`src/rtl/tt_mux_ctrl.sv`:
```
// tt_mux_ctrl: project-select controller feeding the mux address in tt_top.
// Synchronizes three slow async control pins, steps a select counter on
// increment edges, commits it to addr on an enable rising edge, then holds
// the selected design in reset for RST_CYCLES cycles before releasing it.
module tt_mux_ctrl #(
  parameter int ADDR_W      = 5,
  parameter int MAX_ADDR    = 31,
  parameter int SYNC_STAGES = 2,
  parameter int RST_CYCLES  = 4
) (
  input  logic              clk,
  input  logic              rst,
  input  logic              ctrl_sel_rst,
  input  logic              ctrl_sel_inc,
  input  logic              ctrl_ena,
  output logic [ADDR_W-1:0] addr,
  output logic [ADDR_W-1:0] sel_cnt,
  output logic              design_rst_n,
  output logic              active
);

  localparam int HOLD_W = (RST_CYCLES > 1) ? $clog2(RST_CYCLES) : 1;

  typedef enum logic [1:0] {
    IDLE   = 2'd0,
    HOLD   = 2'd1,
    ACTIVE = 2'd2
  } state_t;

  state_t state;

  logic [SYNC_STAGES-1:0] sel_rst_sync;
  logic [SYNC_STAGES-1:0] inc_sync;
  logic [SYNC_STAGES-1:0] ena_sync;
  logic                   inc_prev;
  logic                   ena_prev;
  logic [HOLD_W-1:0]      hold_cnt;

  logic sel_rst_s;
  logic inc_s;
  logic ena_s;
  logic inc_edge;
  logic ena_edge;

  assign sel_rst_s = sel_rst_sync[SYNC_STAGES-1];
  assign inc_s     = inc_sync[SYNC_STAGES-1];
  assign ena_s     = ena_sync[SYNC_STAGES-1];
  assign inc_edge  = inc_s & ~inc_prev;
  assign ena_edge  = ena_s & ~ena_prev;

  // Synchronizer chains plus one "previous" flop each for inc/ena edge detection
  always_ff @(posedge clk) begin
    if (rst) begin
      sel_rst_sync <= '0;
      inc_sync     <= '0;
      ena_sync     <= '0;
      inc_prev     <= 1'b0;
      ena_prev     <= 1'b0;
    end else begin
      sel_rst_sync <= {sel_rst_sync[SYNC_STAGES-2:0], ctrl_sel_rst};
      inc_sync     <= {inc_sync[SYNC_STAGES-2:0], ctrl_sel_inc};
      ena_sync     <= {ena_sync[SYNC_STAGES-2:0], ctrl_ena};
      inc_prev     <= inc_s;
      ena_prev     <= ena_s;
    end
  end

  // Select FSM: counter only moves in IDLE, commit/hold/release sequencing, registered outputs
  always_ff @(posedge clk) begin
    if (rst) begin
      state        <= IDLE;
      sel_cnt      <= '0;
      addr         <= '0;
      hold_cnt     <= '0;
      design_rst_n <= 1'b0;
      active       <= 1'b0;
    end else begin
      case (state)
        IDLE: begin
          design_rst_n <= 1'b0;
          active       <= 1'b0;
          if (sel_rst_s) begin
            sel_cnt <= '0;
          end else if (inc_edge) begin
            sel_cnt <= (sel_cnt == ADDR_W'(MAX_ADDR)) ? '0 : sel_cnt + 1'b1;
          end
          if (ena_edge) begin
            addr     <= sel_cnt;
            hold_cnt <= HOLD_W'(RST_CYCLES - 1);
            state    <= HOLD;
          end
        end
        HOLD: begin
          if (!ena_s) begin
            state        <= IDLE;
            design_rst_n <= 1'b0;
            active       <= 1'b0;
          end else if (hold_cnt == '0) begin
            state        <= ACTIVE;
            design_rst_n <= 1'b1;
            active       <= 1'b1;
          end else begin
            hold_cnt     <= hold_cnt - 1'b1;
            design_rst_n <= 1'b0;
            active       <= 1'b0;
          end
        end
        ACTIVE: begin
          if (!ena_s) begin
            state        <= IDLE;
            design_rst_n <= 1'b0;
            active       <= 1'b0;
          end else begin
            design_rst_n <= 1'b1;
            active       <= 1'b1;
          end
        end
        default: begin
          state        <= IDLE;
          design_rst_n <= 1'b0;
          active       <= 1'b0;
        end
      endcase
    end
  end

endmodule

```
`config.mk`:
```
export PLATFORM = asap7
export DESIGN_NAME = tt_mux_ctrl
export DESIGN_NICKNAME = d
export VERILOG_FILES = /design/src/rtl/tt_mux_ctrl.sv
export SDC_FILE = /design/constraint.sdc
export NUM_CORES = 1
export LEC_CHECK = 0
export BUFFER_PORTS_ARGS = -buffer_cell BUFx2_ASAP7_75t_R
export CORE_MARGIN = 1
export CORE_UTILIZATION = 33
export CORNER = TC
export DETAILED_ROUTE_END_ITERATION = 7
export PLACE_DENSITY = 0.57
export SYNTH_ARGS = -nofsm -noshare
export SYNTH_HDL_FRONTEND = slang
export SYNTH_SLANG_ARGS = --single-unit
```
`constraint.sdc`:
```
# times in ps, capacitances in fF
create_clock -name clk -period 180 [get_ports clk]
set_input_delay 45 -clock clk [delete_from_list [all_inputs] [get_ports clk]]
set_output_delay 45 -clock clk [all_outputs]
set_load 0.5 [all_outputs]
```
==> results of run 1 <==
==> flip-flops by register name, summed over array words and instances (netlist names) <==
name,flops
active,1
ena_sync,2
ena_prev,1
hold_cnt,2
inc_sync,2
state,2
inc_prev,1
sel_rst_sync,2
addr,5
sel_cnt,5
==> report_power, final <==
group	internal, mW	switching, mW	leakage [nW]
logic	0.0216	0.0150	15.4
registers	0.156	0.00326	5.12
clock network	0.0228	0.0445	0.273
==> final cells by class <==
cell class	count	area share, %
multi-input combinational	56	30.8
sequential	23	34.4
inverter	20	4.79
clock buffer	4	1.50
tap	46	6.89
timing repair buffer	48	21.6
==> through the flow <==
stage                     setup WS, ps  cells
after floorplan                  -23.7    102
after global placement           -16.7    177
after detailed placement         -17.6    177
after CTS                        -38.3    191
after global routing             -43.4    197
final                            -37.8    197
==> cells in the final DEF, fill, tap and decap left out, types with 2 or more instances in the layout <==
cell,count
AND2x2,8
AND3x1,6
AO21x1,5
AO31x2,2
BUFx2,8
BUFx3,43
DFFHQNx1,23
INVx1,17
INVx2,2
NAND2x1,5
NAND2x2,2
NOR2x1,5
OA211x2,6
OA21x2,2
OR3x1,3
OR4x1,2
==> what timing repair did <==
item                       in CTS  in global routing
pin swaps                      13                  6
setup buffers                  10                  6
resized for setup              17                  2
setup endpoints to repair      27                 27
==> worst paths after layout <==
kind | cells after the start | slack [ps] | end
max | 3 | -38 | sel_cnt[1]
min reg2reg | 1 | 47 | sel_rst_sync[1]$_SDFF_PP0_
max reg2reg | 4 | -25 | hold_cnt[1]$_SDFFE_PP0P_
min | 2 | 8 | ena_sync[0]$_SDFF_PP0_
==> metal layers <==
metal / global-route usage (%) / up-vias / part of all wire, %
M1: - / 435 / -
M2: 9.01 / 508 / 40
M3: 8.57 / 40 / 49
M4: 1.86 / 10 / 7.9
M5: 1.58 / 0 / 2.2
M6: 0 / 0 / 0
M7: 0 / - / 0
==> kinds of logic (layout without fill, tap and decap cells) <==
family / after synthesis / count (layout)
AOI/OAI and AO/OA: 18 / 18
buffers and inverters: 23 / 72
DFF: 23 / 23
and+or+nand+nor: 38 / 38
==> worst max-delay path: cells and delay by family, from the launching register on <==
family,cells,cell delay (ps)
buf+inv,3,57
flops,1,67
==> results.md, run 1 <==
* Mapped Nets at 107
* Register bit total from synthesis at 23
* Skew-Pair Late Insertion Delay at 48 ps
* Top area cells in the synthesized netlist: DFFHQNx1 49%, INVx1 6.4%, AND2x2 5.8%
* Yosys top cell area share at 49.3%
* Slew at the pin with the worst max-slew slack at 52.2 ps
* Slowest cell on crit path: DFFHQNx1
* Max VDD drop at 4.41 mV
* GRT Total Usage at 4.29%
* HP Class: input pin to flip-flop
* CTS tree: done
* Dominant synthesized flop cell: DFFHQNx1
* Req. time, crit path at 135 ps
* WS Path Type: flip-flop to output pin
* CTS root buf: BUFx2
* Simple-gate share of the synthesized area at 25.9%
* Post-route cell area at 19.5 um2
* M3 WL at 111 um
* I/O Pins at 17
* Pins over their slew limit at 0
* Area leader, netlist: DFFHQNx1
* Starting density of the core at 34.4%
* Wl on M2 at 92 um
* Library cells used by synthesis at 23
* Crit path top cell by count: BUFx3
* Vias in the first global route at 950
* Gr ovfl total at 0
* Setup violations, final at 27
* H-tree levels at 1
* Startpoint types: flip-flop
* Unrepaired setup endpoints after global routing: yes
* Failing checks: negative setup slack
* Vias per cell at 5.04
* Largest family of logic cells by synthesized area: simple AND/OR/NAND/NOR gates
* Worst Hold Launch: ctrl_ena
* Post-synthesis compound-gate area fraction at 16.5%
* M4 routed WL at 18 um
* Fmax at 4.59 GHz
* Setup slack after layout at -37.8 ps
* Reg2reg start: state[1]$_SDFFE_PP0P_
* Die height at 8.42 um
* Max incr delay on CP at 67 ps
* Post-synthesis adder-cell area fraction at 0%
* CP max FO at 4
* Most common cell in the synthesized netlist: DFFHQNx1
* Crit path from: sel_cnt[1]$_SDFFE_PP0P_
* Yosys warns at 1
* RePlAce Congestion at 0.485
* Hold buffers post-CTS at 0
* Final core utilization at 49.2%
* DRT Wirelength at 228 um
* Sequential area share after synthesis at 49.3%
* Max Clock Skew at 3.78 ps
* Drt drc at 0
* Max-cap violations at 0
* Rows at 23
* Num CTS Buffers at 3
* Dpl hpwl at 174 um
* First-pass GRT wire length at 381 um
* Remaining antenna violation count at 0
* Power, Total at 0.263 mW
* Fillers at 204
* Crit path cell chain: INVx1 -> BUFx3 -> BUFx3
* Area growth syn-to-layout at 43.0%
* Asr flop ratio synth at 0%
* Leak at 20.8 nW
* Starting DRT DRC Count at 12
* Clk buf depth at 2
* P per Cell Area at 13500 nW/um2
* Wire per inst at 1.16 um
* CP Capture Type: output pin
* Clock Sinks at 23
* Area of the core at 39.6 um2
* Net count, final at 157
* Setup TNS at -313 ps
* Die area at 70.9 um2
* Synth top cells by count: 23 x DFFHQNx1, 20 x INVx1, 9 x AND2x2, 7 x AND3x1
* Arrival @ worst endpoint at 173 ps
* Pre-Repair DR Iteration Count at 2
* Largest net degree at the start of global routing at 13
* Worst slew margin at 83.7%
* Worst hold slack at 8.33 ps
* Placed inst area at 17.3 um2
* Chip width at 8.42 um
* ANT cells at 0
* Clock slew at reported path FFs at 38 ps
* Area of the multi-input gates at 6.01 um2
* Share of post-route cells with drive strength above 1 at 52.3%
* Final Cycle Share at 121%
* Via count at 993
* Register area at 6.71 um2
* PortBufs at 16
* Status: finished, violations left
* Final hold violation count at 0
* Min Tclk post-route at 218 ps
* Xor and xnor fraction of the mapped netlist area at 0%
* Mapped Area at 13.6 um2
* Gate Count Post-Synth at 102
* Avg Cell Area, Syn at 0.134 um2
No activity file was read; power rests on OpenSTA's default activity.
==> run 2: changes to the inputs <==
CORE_UTILIZATION = 35   (was 33)
PLACE_DENSITY = default   (was 0.57)
==> run 2 against run 1 <==
Effect of this change:
- the flow still finishes with violations (negative setup slack)
- non-clock buffer count down 6
- count of clock-buffer cells in the layout unchanged
- global-route usage up 0.19 points
- total power down 0.87%
- final cell count down 4.1%
- clock skew up 0.67 ps
- utilization up 2.0 points
- critical endpoint is now sel_cnt[0]
- largest cell class unchanged
==> results.md, run 2 (same netlist as run 1, synthesis figures left out) <==
* Vias per cell at 5.15
* Largest net degree at the start of global routing at 13
* Gr ovfl total at 0
* Pins over their slew limit at 0
* Setup slack after layout at -37.9 ps
* H-tree levels at 1
* Via count at 974
* Req. time, crit path at 135 ps
* Arrival @ worst endpoint at 173 ps
* Unrepaired setup endpoints after global routing: yes
* Clock Sinks at 23
* CP max FO at 4
* Max-cap violations at 0
* Placed inst area at 17.1 um2
* Net count, final at 151
* CTS tree: done
* Leak at 19.8 nW
* Failing checks: negative setup slack
* Most common cell after layout, fill and taps aside: BUFx3
* Worst hold slack at 9.06 ps
* P per Cell Area at 13800 nW/um2
* Status: finished, violations left
* CTS root buf: BUFx2
* Vias in the first global route at 974
* ANT cells at 0
* DRT Wirelength at 228 um
* Power, Total at 0.261 mW
* Wire per inst at 1.21 um
* Skew-Pair Late Insertion Delay at 48 ps
* Final hold violation count at 0
* Share of post-route cells with drive strength above 1 at 50.3%
* Num CTS Buffers at 3
* CP Capture Type: output pin
* Rows at 22
* I/O Pins at 17
* Clk buf depth at 2
* Fillers at 194
* RePlAce Congestion at 0.472
* Max Clock Skew at 4.46 ps
* Die area at 67.8 um2
* Area of the core at 36.9 um2
* Pre-Repair DR Iteration Count at 2
* Worst slew margin at 83.6%
* Most frequent cells in the layout: 37 x BUFx3, 23 x DFFHQNx1, 17 x INVx1, 8 x AND2x2, 8 x BUFx2
* Drt drc at 0
* Post-route cell area at 18.9 um2
* Startpoint types: flip-flop
* Setup violations, final at 25
* GRT Total Usage at 4.47%
* HP Class: input pin to flip-flop
* First-pass GRT wire length at 396 um
* Starting density of the core at 36.9%
* PortBufs at 16
* Area of the multi-input gates at 6.01 um2
* Hold buffers post-CTS at 0
* WS Path Type: flip-flop to output pin
* Clock slew at reported path FFs at 37 ps
* Die height at 8.24 um
* Final Cycle Share at 121%
* Fmax at 4.59 GHz
* Register area at 6.71 um2
* Biggest regs: addr (5), sel_cnt (5)
* Dpl hpwl at 175 um
* Starting DRT DRC Count at 27
* Max VDD drop at 3.90 mV
* Slew at the pin with the worst max-slew slack at 52.4 ps
* Min Tclk post-route at 218 ps
* Area growth syn-to-layout at 38.8%
* Remaining antenna violation count at 0
* Chip width at 8.24 um
## run 2: cell types whose count changed in the layout (fill, tap and decap cells not counted), sizes merged
cell / previous run / this run
BUF: 52 / 46
## run 2: timing repair
| action | CTS | global route |
|---|---|---|
| setup endpoints to repair | 27 | 27 |
| pin swaps | 7 | 1 |
| gates resized for setup | 19 | 1 |
| cloned | 0 | 0 |
| setup buffers | 11 | 0 |
## run 2: final timing paths
| check | end | cells past startpoint | slack (ps) | startpoint |
|---|---|---|---|---|
| setup reg to reg | hold_cnt[1]$_SDFFE_PP0P_ | 4 | -29 | state[1]$_SDFFE_PP0P_ |
| hold / removal | ena_sync[0]$_SDFF_PP0_ | 2 | 9 | ctrl_ena |
| hold reg to reg | ena_sync[1]$_SDFF_PP0_ | 1 | 43 | ena_sync[0]$_SDFF_PP0_ |
| setup / recovery | sel_cnt[0] | 3 | -38 | sel_cnt[0]$_SDFFE_PP0P_ |
## run 2: through the flow
step	setup TNS [ps]	worst slack, ps	util [%]	std cells
global route	-466	-43.3	51.2	189
global placement	-134	-16.4	46.4	174
floorplan	-186	-23.7	-	102
finish	-304	-37.9	51.2	189
detailed placement	-158	-21.0	46.4	174
CTS	-290	-37.7	51.1	189
## run 2: report_power, final
| group | switching (mW) | internal [mW] | leakage, nW |
|---|---|---|---|
| clock network | 0.0447 | 0.0228 | 0.273 |
| registers | 0.00342 | 0.156 | 5.12 |
| logic | 0.0146 | 0.0194 | 14.4 |
## run 2: layout make-up
class / count / share of cell area (%)
Clock buffer: 4 / 1.54
Sequential cell: 23 / 35.5
Multi-Input combinational cell: 56 / 31.8
Timing Repair Buffer: 42 / 19.4
Inverter: 20 / 4.94
Tap cell: 44 / 6.79
## run 2: worst max-delay path, cell delays in order (launching register included)
cell      delay [ps]
DFFHQNx1          68
INVx1             19
BUFx3             22
BUFx3             16
## run 2: layer usage
metal | vias to the layer above | global-route usage (%) | wire length [um]
M7 | - | 0 | 0
M6 | 0 | 0 | 0
M5 | 0 | 1.16 | 3
M4 | 8 | 1.60 | 16
M3 | 37 | 9.52 | 116
M2 | 506 | 9.36 | 91
M1 | 423 | - | -
==> run 3: changes to the inputs <==
PLACE_DENSITY_LB_ADDON = 0.12   (was default)
==> run 3 against run 2 <==
Effect of this change:
- the run still ends with negative setup slack unresolved
- utilization grew 0.67 points
- critical path depth is the same
- hold slack lost 1.2 ps
- die area is the same
- highest routed layer unchanged
==> results.md, run 3 (same netlist as run 1, synthesis figures left out) <==
* Status: finished, violations left
* Failing checks: negative setup slack
* DRT Wirelength at 234 um
* Crit path top cell by count: BUFx3
* Skew-Pair Late Insertion Delay at 48 ps
* Final Cycle Share at 115%
* Leak at 20.3 nW
* Clock Sinks at 23
* Dpl hpwl at 176 um
* Unrepaired setup endpoints after global routing: yes
* WS Path Type: flip-flop to output pin
* Vias per cell at 5.09
* CTS tree: done
* Share of post-route cells with drive strength above 1 at 50.7%
* Most frequent cells in the layout: 43 x BUFx3, 23 x DFFHQNx1, 18 x INVx1, 9 x AND2x2, 8 x BUFx2
* Wire per inst at 1.21 um
* Die area at 67.8 um2
* Setup slack after layout at -27.1 ps
* Remaining antenna violation count at 0
* Worst slew margin at 83.3%
* Slowest cell on crit path: DFFHQNx1
* Crit path cell chain: INVx1 -> BUFx3 -> BUFx3
* Drt drc at 0
* Biggest regs: addr (5), sel_cnt (5)
* Min Tclk post-route at 207 ps
* Fmax at 4.83 GHz
* HP Class: input pin to flip-flop
* Rows at 22
* Clk buf depth at 2
* Pins over their slew limit at 0
* Max VDD drop at 3.46 mV
* First-pass GRT wire length at 374 um
* Max incr delay on CP at 61 ps
* GRT Total Usage at 4.42%
* Max Clock Skew at 3.88 ps
* Hold buffers post-CTS at 0
* GRT busiest layer: M3
* Largest net degree at the start of global routing at 13
* Dpl ws at -26.5 ps
* Num CTS Buffers at 3
* Startpoint types: flip-flop
* GR Layer Usage M3 at 9.05%
* Final hold violation count at 0
* Setup violations, final at 21
* Via count at 988
* Req. time, crit path at 135 ps
* GR Util M2 at 8.73%
* Flop-to-flop setup slack at -25 ps
* CP Capture Type: output pin
* Pre-Repair DR Iteration Count at 3
* CTS root buf: BUFx2
* Most common cell after layout, fill and taps aside: BUFx3
* Arrival @ worst endpoint at 162 ps
* Area growth syn-to-layout at 40.6%
* Vias in the first global route at 886
* Worst Hold Path EP: sel_rst_sync[0]$_SDFF_PP0_
* ANT cells at 0
* Worst Hold Launch: ctrl_sel_rst
* Worst Reg-to-Reg Cells at 4
* M4 usage at 1.78%
* Chip width at 8.24 um
* Reg-to-Reg End: hold_cnt[1]$_SDFFE_PP0P_
* Area of the core at 36.9 um2
* Gr ovfl total at 0
* Clock slew at reported path FFs at 38 ps
* Net count, final at 156
* WHS Path Cells at 2
* Starting DRT DRC Count at 23
* P per Cell Area at 13700 nW/um2
* I/O Pins at 17
* RePlAce Congestion at 0.476
* Slew at the pin with the worst max-slew slack at 53.6 ps
* Crit path max-delay family: flip-flops
* Max-cap violations at 0
* Power, Total at 0.262 mW
* Reg2reg start: state[1]$_SDFFE_PP0P_
* PortBufs at 16
* Die height at 8.24 um
* Starting density of the core at 36.9%
* Final core utilization at 51.9%
* CP Buf/Inv Count at 3
* CP max FO at 3
* H-tree levels at 1
-- run 3: worst max-delay path by stage --
stage / startpoint / depth (start not counted) / end / slack [ps]
floorplan: state[1]$_SDFFE_PP0P_ / 4 / hold_cnt[1]$_SDFFE_PP0P_ / -24
global placement: hold_cnt[0]$_SDFFE_PP0P_ / 4 / hold_cnt[1]$_SDFFE_PP0P_ / -26
detailed placement: state[1]$_SDFFE_PP0P_ / 4 / hold_cnt[1]$_SDFFE_PP0P_ / -26
CTS: sel_cnt[1]$_SDFFE_PP0P_ / 3 / sel_cnt[1] / -28
global route: sel_cnt[1]$_SDFFE_PP0P_ / 3 / sel_cnt[1] / -34
finish: sel_cnt[1]$_SDFFE_PP0P_ / 3 / sel_cnt[1] / -27
-- run 3: through the flow --
step	std cells	setup TNS, ps	cell area [um2]	hold slack, ps
2_1_floorplan	102	-186	13.6	48.2
3_3_place_gp	173	-200	17.0	48.5
3_5_place_dp	173	-211	17.0	48.8
4_1_cts	191	-314	18.9	6.89
5_1_grt	194	-447	19.1	5.03
6_report	194	-308	19.1	7.84
-- run 3: power by group --
part / total [mW] / internal (mW) / switching (mW)
sequential: 0.159 / 0.156 / 0.00319
combinational: 0.0349 / 0.0202 / 0.0147
clock: 0.0674 / 0.0228 / 0.0447
-- run 3: cell type report --
| cell class | count | area [um2] |
|---|---|---|
| clock buffers | 4 | 0.292 |
| fillers | 206 | 17.7 |
| inverters | 20 | 0.919 |
| multi-input cells | 56 | 5.89 |
| flip-flops and latches | 23 | 6.71 |
| well taps | 44 | 1.28 |
| repair buffers | 47 | 4.05 |
-- run 3: what timing repair did --
action | in CTS | in global routing
pin swaps | 9 | 4
resized for setup | 16 | 0
setup endpoints to repair | 25 | 26
setup buffers | 14 | 4
-- run 3: metal layers --
metal  part of all wire [%]  wire length, um
M6                        0                0
M4                      7.7               18
M5                      3.8                9
M3                       48              112
M7                        0                0
M2                       40               94
